<file path="src/rtl/cell_redraw_scheduler_pkg.sv">
// Shared types and sizing for the Sudoku cell redraw scheduler.
package screen;
  localparam int GRID_N     = 9;
  localparam int CELL_COUNT = GRID_N * GRID_N;

  typedef enum logic [1:0] {SCAN, ISSUE, WAIT} sched_state;
endpackage

</file>
<file path="src/rtl/cell_redraw_scheduler_if.sv">
// Scheduler-to-renderer handshake bundle. With CURSOR_HL_EN the bundle carries cell_highlight.
interface cell_redraw_scheduler_if #(parameter int DATA_W = 4);
  logic              cell_start;
  logic [3:0]        cell_row;
  logic [3:0]        cell_col;
  logic [DATA_W-1:0] cell_data;
  logic              busy;
  logic              cell_done;
`ifdef CURSOR_HL_EN
  logic              cell_highlight;
`endif

  modport master (
    output cell_start, cell_row, cell_col, cell_data, busy,
`ifdef CURSOR_HL_EN
    output cell_highlight,
`endif
    input  cell_done
  );

  modport slave (
    input  cell_start, cell_row, cell_col, cell_data, busy,
`ifdef CURSOR_HL_EN
    input  cell_highlight,
`endif
    output cell_done
  );
endinterface

</file>
<file path="src/rtl/cell_redraw_scheduler_grid_scan_ptr.sv">
// Row-major scan pointer over the grid; wrap pulses on the (N-1,N-1) -> (0,0) step.
module grid_scan_ptr #(
  parameter int GRID_N = 9
) (
  input  logic       clk,
  input  logic       reset,
  input  logic       advance,
  output logic [3:0] row,
  output logic [3:0] col,
  output logic       wrap
);
  logic last_col;
  logic last_row;

  assign last_col = (col == 4'(GRID_N - 1));
  assign last_row = (row == 4'(GRID_N - 1));
  assign wrap     = advance && last_col && last_row;

  always_ff @(posedge clk) begin
    if (reset) begin
      row <= 4'd0;
      col <= 4'd0;
    end else if (advance) begin
      if (last_col) begin
        col <= 4'd0;
        row <= last_row ? 4'd0 : row + 4'd1;
      end else begin
        col <= col + 4'd1;
      end
    end
  end
endmodule

</file>
<file path="src/rtl/cell_redraw_scheduler.sv">
// Sweeps the grid and issues only changed or forced cells to the renderer, one at a time.
// Optional cursor highlighting is compiled in with CURSOR_HL_EN.
module cell_redraw_scheduler
  import screen::*;
#(
  parameter int GRID_N = 9,
  parameter int DATA_W = 4
) (
  input  logic                                     clk,
  input  logic                                     reset,
  input  logic [GRID_N-1:0][GRID_N-1:0][DATA_W-1:0] display_grid,
  input  logic                                     full_refresh,
  input  logic                                     draw_enable,
`ifdef CURSOR_HL_EN
  input  logic [3:0]                               cursor_row,
  input  logic [3:0]                               cursor_col,
`endif
  cell_redraw_scheduler_if.master                  rnd,
  output logic                                     synced
);
  sched_state        state;
  logic [DATA_W-1:0] shadow     [GRID_N][GRID_N];
  logic              force_bits [GRID_N][GRID_N];
  logic              pass_issued;
  logic [3:0]        ptr_row;
  logic [3:0]        ptr_col;
  logic              ptr_wrap;
  logic              advance;
  logic              need_draw;
  logic [DATA_W-1:0] cur_val;
`ifdef CURSOR_HL_EN
  logic [3:0]        cursor_row_prev;
  logic [3:0]        cursor_col_prev;
`endif

  always_comb begin
    cur_val   = display_grid[ptr_row][ptr_col];
    need_draw = force_bits[ptr_row][ptr_col] || (cur_val != shadow[ptr_row][ptr_col]);
    advance   = ((state == SCAN) && draw_enable && !need_draw) ||
                ((state == WAIT) && rnd.cell_done);
  end

  grid_scan_ptr #(.GRID_N(GRID_N)) u_ptr (
    .clk     (clk),
    .reset   (reset),
    .advance (advance),
    .row     (ptr_row),
    .col     (ptr_col),
    .wrap    (ptr_wrap)
  );

  always_ff @(posedge clk) begin
    if (reset) begin
      state          <= SCAN;
      rnd.cell_start <= 1'b0;
      rnd.busy       <= 1'b0;
      rnd.cell_row   <= 4'd0;
      rnd.cell_col   <= 4'd0;
      rnd.cell_data  <= '0;
      synced         <= 1'b0;
      pass_issued    <= 1'b0;
      for (int r = 0; r < GRID_N; r++) begin
        for (int c = 0; c < GRID_N; c++) begin
          shadow[r][c]     <= '0;
          force_bits[r][c] <= 1'b1;
        end
      end
`ifdef CURSOR_HL_EN
      rnd.cell_highlight <= 1'b0;
      cursor_row_prev    <= 4'd0;
      cursor_col_prev    <= 4'd0;
`endif
    end else begin
      case (state)
        SCAN: begin
          if (draw_enable && need_draw) begin
            rnd.cell_row                 <= ptr_row;
            rnd.cell_col                 <= ptr_col;
            rnd.cell_data                <= cur_val;
            shadow[ptr_row][ptr_col]     <= cur_val;
            force_bits[ptr_row][ptr_col] <= 1'b0;
            rnd.cell_start               <= 1'b1;
            rnd.busy                     <= 1'b1;
            synced                       <= 1'b0;
            pass_issued                  <= 1'b1;
`ifdef CURSOR_HL_EN
            rnd.cell_highlight <= (ptr_row == cursor_row) && (ptr_col == cursor_col);
`endif
            state <= ISSUE;
          end
        end
        ISSUE: begin
          rnd.cell_start <= 1'b0;
          state          <= WAIT;
        end
        WAIT: begin
          if (rnd.cell_done) begin
            rnd.busy <= 1'b0;
            state    <= SCAN;
          end
        end
        default: state <= SCAN;
      endcase

      // An issue never coincides with a wrap, so pass_issued reflects the finished pass.
      if (ptr_wrap) begin
        if (!pass_issued) synced <= 1'b1;
        pass_issued <= 1'b0;
      end

`ifdef CURSOR_HL_EN
      if ((cursor_row != cursor_row_prev) || (cursor_col != cursor_col_prev)) begin
        force_bits[cursor_row_prev][cursor_col_prev] <= 1'b1;
        force_bits[cursor_row][cursor_col]           <= 1'b1;
      end
      cursor_row_prev <= cursor_row;
      cursor_col_prev <= cursor_col;
`endif

      // Placed last so a refresh overrides a same-cycle force clear on the issued cell.
      if (full_refresh) begin
        for (int r = 0; r < GRID_N; r++) begin
          for (int c = 0; c < GRID_N; c++) begin
            force_bits[r][c] <= 1'b1;
          end
        end
        synced <= 1'b0;
      end
    end
  end
endmodule

</file>
<file path="src/flat_wrapper.sv">
// flat-port wrapper written by rule: the top's interface ports become plain ports
module cell_redraw_scheduler_flat import screen::*;
#(
  parameter int GRID_N = 9,
  parameter int DATA_W = 4
)
  (clk, reset, display_grid, full_refresh, draw_enable, synced, rnd_cell_start, rnd_cell_row, rnd_cell_col, rnd_cell_data, rnd_busy, rnd_cell_done);
  cell_redraw_scheduler_if #(.DATA_W(DATA_W)) rnd_i ();
  input  logic clk;
  input  logic reset;
  input  logic [GRID_N-1:0][GRID_N-1:0][DATA_W-1:0] display_grid;
  input  logic full_refresh;
  input  logic draw_enable;
  output logic synced;
  output wire logic [$bits(rnd_i.cell_start)-1:0] rnd_cell_start;
  output wire logic [$bits(rnd_i.cell_row)-1:0] rnd_cell_row;
  output wire logic [$bits(rnd_i.cell_col)-1:0] rnd_cell_col;
  output wire logic [$bits(rnd_i.cell_data)-1:0] rnd_cell_data;
  output wire logic [$bits(rnd_i.busy)-1:0] rnd_busy;
  input wire logic [$bits(rnd_i.cell_done)-1:0] rnd_cell_done;
  assign rnd_cell_start = rnd_i.cell_start;
  assign rnd_cell_row = rnd_i.cell_row;
  assign rnd_cell_col = rnd_i.cell_col;
  assign rnd_cell_data = rnd_i.cell_data;
  assign rnd_busy = rnd_i.busy;
  assign rnd_i.cell_done = rnd_cell_done;
  cell_redraw_scheduler #(.GRID_N(GRID_N), .DATA_W(DATA_W)) u_core (.clk(clk), .reset(reset), .display_grid(display_grid), .full_refresh(full_refresh), .draw_enable(draw_enable), .rnd(rnd_i), .synced(synced));
endmodule
</file>
<file path="config.mk">
export PLATFORM = ihp-sg13g2
export DESIGN_NAME = cell_redraw_scheduler_flat
export DESIGN_NICKNAME = d
export VERILOG_FILES = /design/src/rtl/cell_redraw_scheduler_pkg.sv /design/src/rtl/cell_redraw_scheduler_if.sv /design/src/rtl/cell_redraw_scheduler_grid_scan_ptr.sv /design/src/rtl/cell_redraw_scheduler.sv /design/src/flat_wrapper.sv
export SDC_FILE = /design/constraint.sdc
export NUM_CORES = 1
export LEC_CHECK = 0
export BUFFER_PORTS_ARGS = -buffer_cell sg13g2_buf_2
export CAP_MARGIN = 20
export CORE_MARGIN = 25
export CORE_UTILIZATION = 28
export DETAILED_ROUTE_END_ITERATION = 6
export PLACE_DENSITY = 0.46
export SLEW_MARGIN = 15
export SYNTH_ARGS = -nofsm -noshare
export SYNTH_HDL_FRONTEND = slang
export SYNTH_HIERARCHICAL = 1
export SYNTH_SLANG_ARGS = --single-unit
</file>
<file path="constraint.sdc">
create_clock -name clk -period 7.9 [get_ports clk]
set_input_delay 0.79 -clock clk [delete_from_list [all_inputs] [get_ports clk]]
set_output_delay 0.79 -clock clk [all_outputs]
set_load 0.05 [all_outputs]
</file>
==> impl_metrics.json, run 1 <==
{
  "p_sw_w": 0.00130,
  "p_seq_frac": 0.571,
  "crit_type": "flop to flop",
  "vias_per_cell": 6.50,
  "final_nets": 4978,
  "netlist_area_um2": 69700,
  "ctsResizeCount": 0,
  "tns_ns": 0,
  "clock_path_buffers": 3,
  "fin_crit_ns": 4.93,
  "max_freq_mhz": 203,
  "relSlewSlack": 0.560,
  "cts_max_level": 4,
  "start_kind": "flop",
  "yosys_warnings": 5,
  "maxCapViolCount": 0,
  "drt_pass1_iterations": 5,
  "worst_pin_slew_ns": 1.10,
  "routed_wl_mm": 206,
  "final_layout_size_suffix_gt1_frac": 0.109,
  "status": "finished with violations",
  "die_y_um": 549,
  "syn2layout_area_growth_pct": 15.1,
  "period_share": 0.625,
  "holdBufCountCts": 0,
  "grt_first_pass_wirelength_mm": 283,
  "grt_start_max_net_pins": 17,
  "nFillCells": 15900,
  "wl_per_cell_um": 44.3,
  "drv_fanout": 1,
  "boundaryPins": 344,
  "violations": "max-fanout violations",
  "synth_top_area_frac": 0.480,
  "nWellTaps": 0,
  "hpwl_mm": 167,
  "rsz0062_at_grt": "false",
  "gp_congestion": 0.612,
  "clk_pin_slew_ns": 0.03,
  "drc": 0,
  "synth_most_common_cell": "dfrbpq_1",
  "post-cts-setup-buffers": 0,
  "cts_tree": "done",
  "min_path_type": "flop to flop",
  "p_int_w": 0.00681,
  "finalSetupViolCount": 0,
  "dr.first_iter.drc_count": 2036,
  "cts.sinks": 683,
  "vdd_drop_max_mv": 2.14,
  "power_frac_comb": 0.032,
  "avgSynthCellArea_um2": 19.7,
  "synth-seq-cells": 683,
  "antenna_found_initial": 2,
  "antenna_cells": 0,
  "path_max_fanout": 8,
  "die_area_um2": 301000,
  "cts_buffers": 103,
  "power.density_nw_per_um2": 101,
  "clkPwrFrac": 0.398,
  "synthesis.instances": 3531,
  "ctsRootBufferMaster": "buf_16",
  "finalHoldViolations": 0,
  "antenna_left": 0,
  "swShare": 0.160,
  "yosysTopAreaCell": "dfrbpq_1",
  "fin_hold_ws_ns": 0.268,
  "vias": 30300,
  "ys_seq_area_frac": 0.480,
  "ys_types": 41,
  "endpoint_kind": "flop",
  "slew_violations": 0,
  "crit_arrival_ns": 5.16,
  "synthTopCellsByArea": "dfrbpq_1 48%, mux4_1 10%, mux2_1 6.5%, nor2b_1 4.8%, a21oi_1 4.2%",
  "portBuffers": 343,
  "cp.required_ns": 8.13,
  "gr-total-overflow": 0,
  "skew_ns": 0.0145,
  "core_area_um2": 247000,
  "leakage_nw": 10800,
  "synthFlopType": "dfrbpq_1",
  "clk_latency_ns": 0.36,
  "rows": 131,
  "track_usage": 0.0859,
  "fp.dieW_um": 549,
  "start_util": 0.282,
  "ys_top_cells_by_count": "683 x dfrbpq_1, 368 x nor2b_1, 324 x a21oi_1",
  "grt_pass1_vias": 31600
}
## worst max-delay path, stage by stage, from the launching register on
cell and delay [ns]:
dfrbpq_1 0.29, buf_2 0.18, buf_1 0.38, buf_1 0.39
buf_1 0.42, buf_1 0.32, mux4_1 0.21, a221oi_1 0.15
nor3_1 0.08, a221oi_1 0.11, nand3_1 0.19, nor3_2 0.23
and2_1 0.30, buf_1 0.21, buf_1 0.18, buf_1 0.20
buf_1 0.20, buf_1 0.19, buf_1 0.16, buf_1 0.19
o21ai_1 0.12, a21oi_1 0.08
## metal layers
layer	vias up	wire [µm]	global-route usage	share of wire
Metal1	15000	-	-	-
Metal2	14500	98700	0.193	0.48
Metal3	808	97000	0.147	0.47
Metal4	33	10300	0.00810	0.050
Metal5	-	229	0	0.0011
## per-stage QoR
step / setup WS, ns / cells / cell area [µm²] / util / power (W)
after floorplan: 4.79 / 4212 / 74600 / - / 0.00480
after global placement: 3.04 / 4544 / 75000 / 0.304 / 0.00492
after detailed placement: 3.02 / 4544 / 75000 / 0.304 / 0.00492
after CTS: 2.95 / 4658 / 80100 / 0.325 / 0.00813
after global routing: 2.65 / 4658 / 80100 / 0.325 / 0.00829
final: 2.97 / 4658 / 80100 / 0.325 / 0.00812
## area by class of cell
| cell class | count | area, µm² | area share |
|---|---|---|---|
| Inverter | 11 | 74.4 | 0.000928 |
| Clock buffer | 114 | 5170 | 0.0645 |
| Sequential cell | 683 | 33500 | 0.417 |
| Tie cell | 683 | 4960 | 0.0618 |
| Timing Repair Buffer | 788 | 6360 | 0.0793 |
| Multi-Input combinational cell | 2379 | 30100 | 0.376 |
## path summary, 6_finish.rpt
path,startpoint,endpoint,slack (ns),cells after the start
max,u_core/u_ptr/row[0],u_core/shadow[5][27],2.97,21
min,u_core/shadow[11][15],u_core/shadow[11][15],0.27,1
max reg2reg,u_core/u_ptr/row[0],u_core/shadow[5][27],2.97,21
min reg2reg,u_core/shadow[11][15],u_core/shadow[11][15],0.27,1
## cell families (layout without fill, tap and decap cells)
kind of cell	after synthesis	count (layout)	share of synthesized area
and+or+nand+nor	1248	1248	0.170
xor gates and xnor gates	8	8	0.00167
AOI/OAI and AO/OA	687	687	0.0944
muxes	436	436	0.167
other	2	683	0.000208
buffers and inverters	467	913	0.0869
DFF	683	683	0.480
## registers in the layout (all words and copies together) (netlist names)
| name | cells |
|---|---|
| u_core/shadow | 576 |
| u_core/force_bits | 81 |
| u_core/rnd.cell_col | 4 |
| u_core/rnd.cell_data | 4 |
| u_core/rnd.cell_row | 4 |
| u_core/u_ptr/col | 4 |
| u_core/u_ptr/row | 4 |
| u_core/state | 2 |
| u_core/pass_issued | 1 |
| u_core/rnd.busy | 1 |
| u_core/rnd.cell_start | 1 |
| u_core/synced | 1 |
## layout by cell type, fill, tap and decap left out
cell type / instances
dfrbpq_1: 683
tiehi: 683
buf_1: 440
nor2b_1: 368
buf_2: 347
a21oi_1: 324
mux2_1: 250
o21ai_1: 243
nand4_1: 199
nor2_1: 195
mux4_1: 186
and2_1: 124
buf_16: 114
nand2_1: 108
a22oi_1: 75
nand3_1: 66
nand2b_1: 39
nor4_2: 28
nor3_1: 26
and4_1: 26
a221oi_1: 24
nor4_1: 23
a21o_1: 20
or2_1: 12
inv_1: 7
and3_1: 7
or4_1: 7
xor2_1: 5
nand2_2: 4
nand3b_1: 4
nor3_2: 4
xnor2_1: 3
or3_1: 3
inv_4: 2
nor2_2: 2
nor2b_2: 2
inv_2: 2
nand2b_2: 1
a21oi_2: 1
buf_4: 1
## power groups by stage
stage	Clock, W	Combinational, W	Sequential [W]
2_1_floorplan	0	0.000130	0.00467
3_3_place_gp	0	0.000251	0.00467
3_5_place_dp	0	0.000251	0.00467
4_1_cts	0.00324	0.000252	0.00463
5_1_grt	0.00337	0.000282	0.00463
6_report	0.00323	0.000256	0.00463
No activity file was read; power rests on OpenSTA's default activity.
==> inputs of run 2 (changes only) <==
- PLACE_DENSITY: 0.46 -> 0.47
- clock period: 7.9 -> 4.3 ns (I/O delays scaled with it)
==> run 2 against run 1 <==
The flow still finishes with violations (max-fanout violations). Cell count up 2.3%. Flip-flop and latch count is the same. Via count is 1.8% higher. Critical path depth fell by 3. Die area unchanged. Wire length increased by 1.1%. Hold slack lost 0.0013 ns. Power grew 83%. Combinational power up 91%. Fmax increased by 21%. Utilization rose by 0.49 points.
==> impl_metrics.json, run 2 (synthesis results as in run 1) <==
{
  "status": "finished with violations",
  "violations": "max-fanout violations",
  "metal2Wirelength_mm": 101,
  "antenna_left": 0,
  "path_cells": "buf_8, buf_1, buf_1, buf_1, mux4_1, a21oi_1, a22oi_1, a22oi_1, nand4_1, xor2_1, nor3_2, and2_1, buf_4, buf_1, buf_2, buf_1, o21ai_1, a21oi_1",
  "track_usage": 0.0868,
  "rsz0062_at_grt": "false",
  "rows": 131,
  "boundaryPins": 344,
  "regArea_um2": 33500,
  "drc": 0,
  "layout.cells.non_filler": 4766,
  "use_metal2": 0.199,
  "fin_crit_ns": 4.07,
  "multi_input_area_um2": 30100,
  "tns_ns": 0,
  "hold_path_startpoint": "u_core/shadow[9][32]",
  "use_metal3": 0.149,
  "final_cell_mix": "683 x dfrbpq_1, 683 x tiehi, 458 x buf_1, 410 x buf_2, 368 x nor2b_1",
  "slew_violations": 0,
  "cts.sinks": 683,
  "numPlacedInstances": 4651,
  "start_util": 0.282,
  "max_freq_mhz": 246,
  "start_kind": "flop",
  "endpoint_kind": "flop",
  "metal4_length_mm": 8.39,
  "holdBufCountCts": 0,
  "period_share": 0.946,
  "gr-total-overflow": 0,
  "vias": 30800,
  "dr.first_iter.drc_count": 2169,
  "vdd_drop_max_mv": 3.58,
  "wl_per_cell_um": 43.8,
  "finalHoldViolations": 0,
  "gp_congestion": 0.604,
  "reg2reg_from": "u_core/u_ptr/row[1]",
  "clk_latency_ns": 0.37,
  "fin_hold_ws_ns": 0.267,
  "cpMostUsedCell": "buf_1",
  "min_path_type": "flop to flop",
  "antenna_found_initial": 2,
  "metal3WireLength_mm": 98.5,
  "cts_max_level": 4,
  "routed_wl_mm": 209,
  "final_layout_size_suffix_gt1_frac": 0.125,
  "crit_type": "flop to flop",
  "skew_ns": 0.0173,
  "syn2layout_area_growth_pct": 16.8,
  "die_y_um": 549,
  "slowest_delay_ns": 0.43,
  "post-cts-setup-buffers": 0,
  "busiest_layer": "Metal2",
  "clk_pin_slew_ns": 0.03,
  "cp.required_ns": 4.53,
  "die_area_um2": 301000,
  "ctsRootBufferMaster": "buf_16",
  "grt_pass1_vias": 31900,
  "nWellTaps": 0,
  "use_metal4": 0.00349,
  "drt_pass1_iterations": 5,
  "crit_start": "u_core/u_ptr/row[1]",
  "path_max_fanout": 8,
  "slowest_stage": "dfrbpq_1",
  "nFillCells": 16000,
  "relSlewSlack": 0.683,
  "hpwl_mm": 169,
  "portBuffers": 343,
  "leakage_nw": 10700,
  "final_nets": 5085,
  "regMostFlops": "u_core/shadow",
  "grt_start_max_net_pins": 17,
  "power.density_nw_per_um2": 183,
  "clock_path_buffers": 3,
  "crit_arrival_ns": 4.30,
  "core_area_um2": 247000,
  "vias_per_cell": 6.47,
  "ctsResizeCount": 0,
  "fp.dieW_um": 549,
  "top_regs": "u_core/shadow x576, u_core/force_bits x81",
  "worst_pin_slew_ns": 0.795,
  "cts_tree": "done",
  "finalSetupViolCount": 0,
  "drv_fanout": 1,
  "cts_buffers": 103,
  "grt_first_pass_wirelength_mm": 287,
  "antenna_cells": 0,
  "largest_register_ffs": 576,
  "maxCapViolCount": 0
}
## run 2: changes by cell type in the layout (fill, tap and decap cells not counted)
cell / change
buf_8: +14
inv_1: +1
buf_4: +11
buf_2: +63
inv_4: +1
buf_1: +18
## run 2: worst paths after layout
| path | endpoint | slack [ns] | cells past startpoint |
|---|---|---|---|
| setup reg to reg | u_core/shadow[5][25] | 0.23 | 18 |
| setup / recovery | u_core/shadow[5][25] | 0.23 | 18 |
| hold reg to reg | u_core/shadow[9][32] | 0.27 | 1 |
| hold / removal | u_core/shadow[9][32] | 0.27 | 1 |
## run 2: power breakdown
part           internal (W)  switching [W]  total, W
logic              0.000168       0.000321  0.000489
clock network       0.00382        0.00207   0.00589
registers           0.00851     0.00000487   0.00851
## run 2: metal layers
metal   up-vias  part of all wire
Metal1    15200                 -
Metal2    14800              0.49
Metal3      835              0.47
Metal4       28             0.040
Metal5        -            0.0015
## run 2: metrics by stage
stage | worst slack [ns] | instance area [µm²] | power (W) | utilization
2_1_floorplan | 1.38 | 74600 | 0.00883 | -
3_3_place_gp | 0.252 | 76200 | 0.00906 | 0.309
3_5_place_dp | 0.291 | 76200 | 0.00906 | 0.309
4_1_cts | 0.253 | 81400 | 0.0149 | 0.330
5_1_grt | 0.00201 | 81400 | 0.0152 | 0.330
6_report | 0.231 | 81400 | 0.0149 | 0.330
## run 2: area by class of cell
cell class,instances,area share
Tie cell,683,0.0609
Timing Repair Buffer,895,0.0933
Inverter,11,0.000914
Clock buffer,113,0.0630
Clock inverter,2,0.000201
Multi-Input combinational cell,2379,0.370
Sequential cell,683,0.411
## run 2: worst max-delay path: cells and delay by family (launching register included)
family	cells	cell delay [ns]
buffers and inverters	8	1.60
DFF	1	0.43
and+or+nand+nor	3	0.59
AOI/OAI and AO/OA	5	0.81
xor gates and xnor gates	1	0.14
muxes	1	0.36
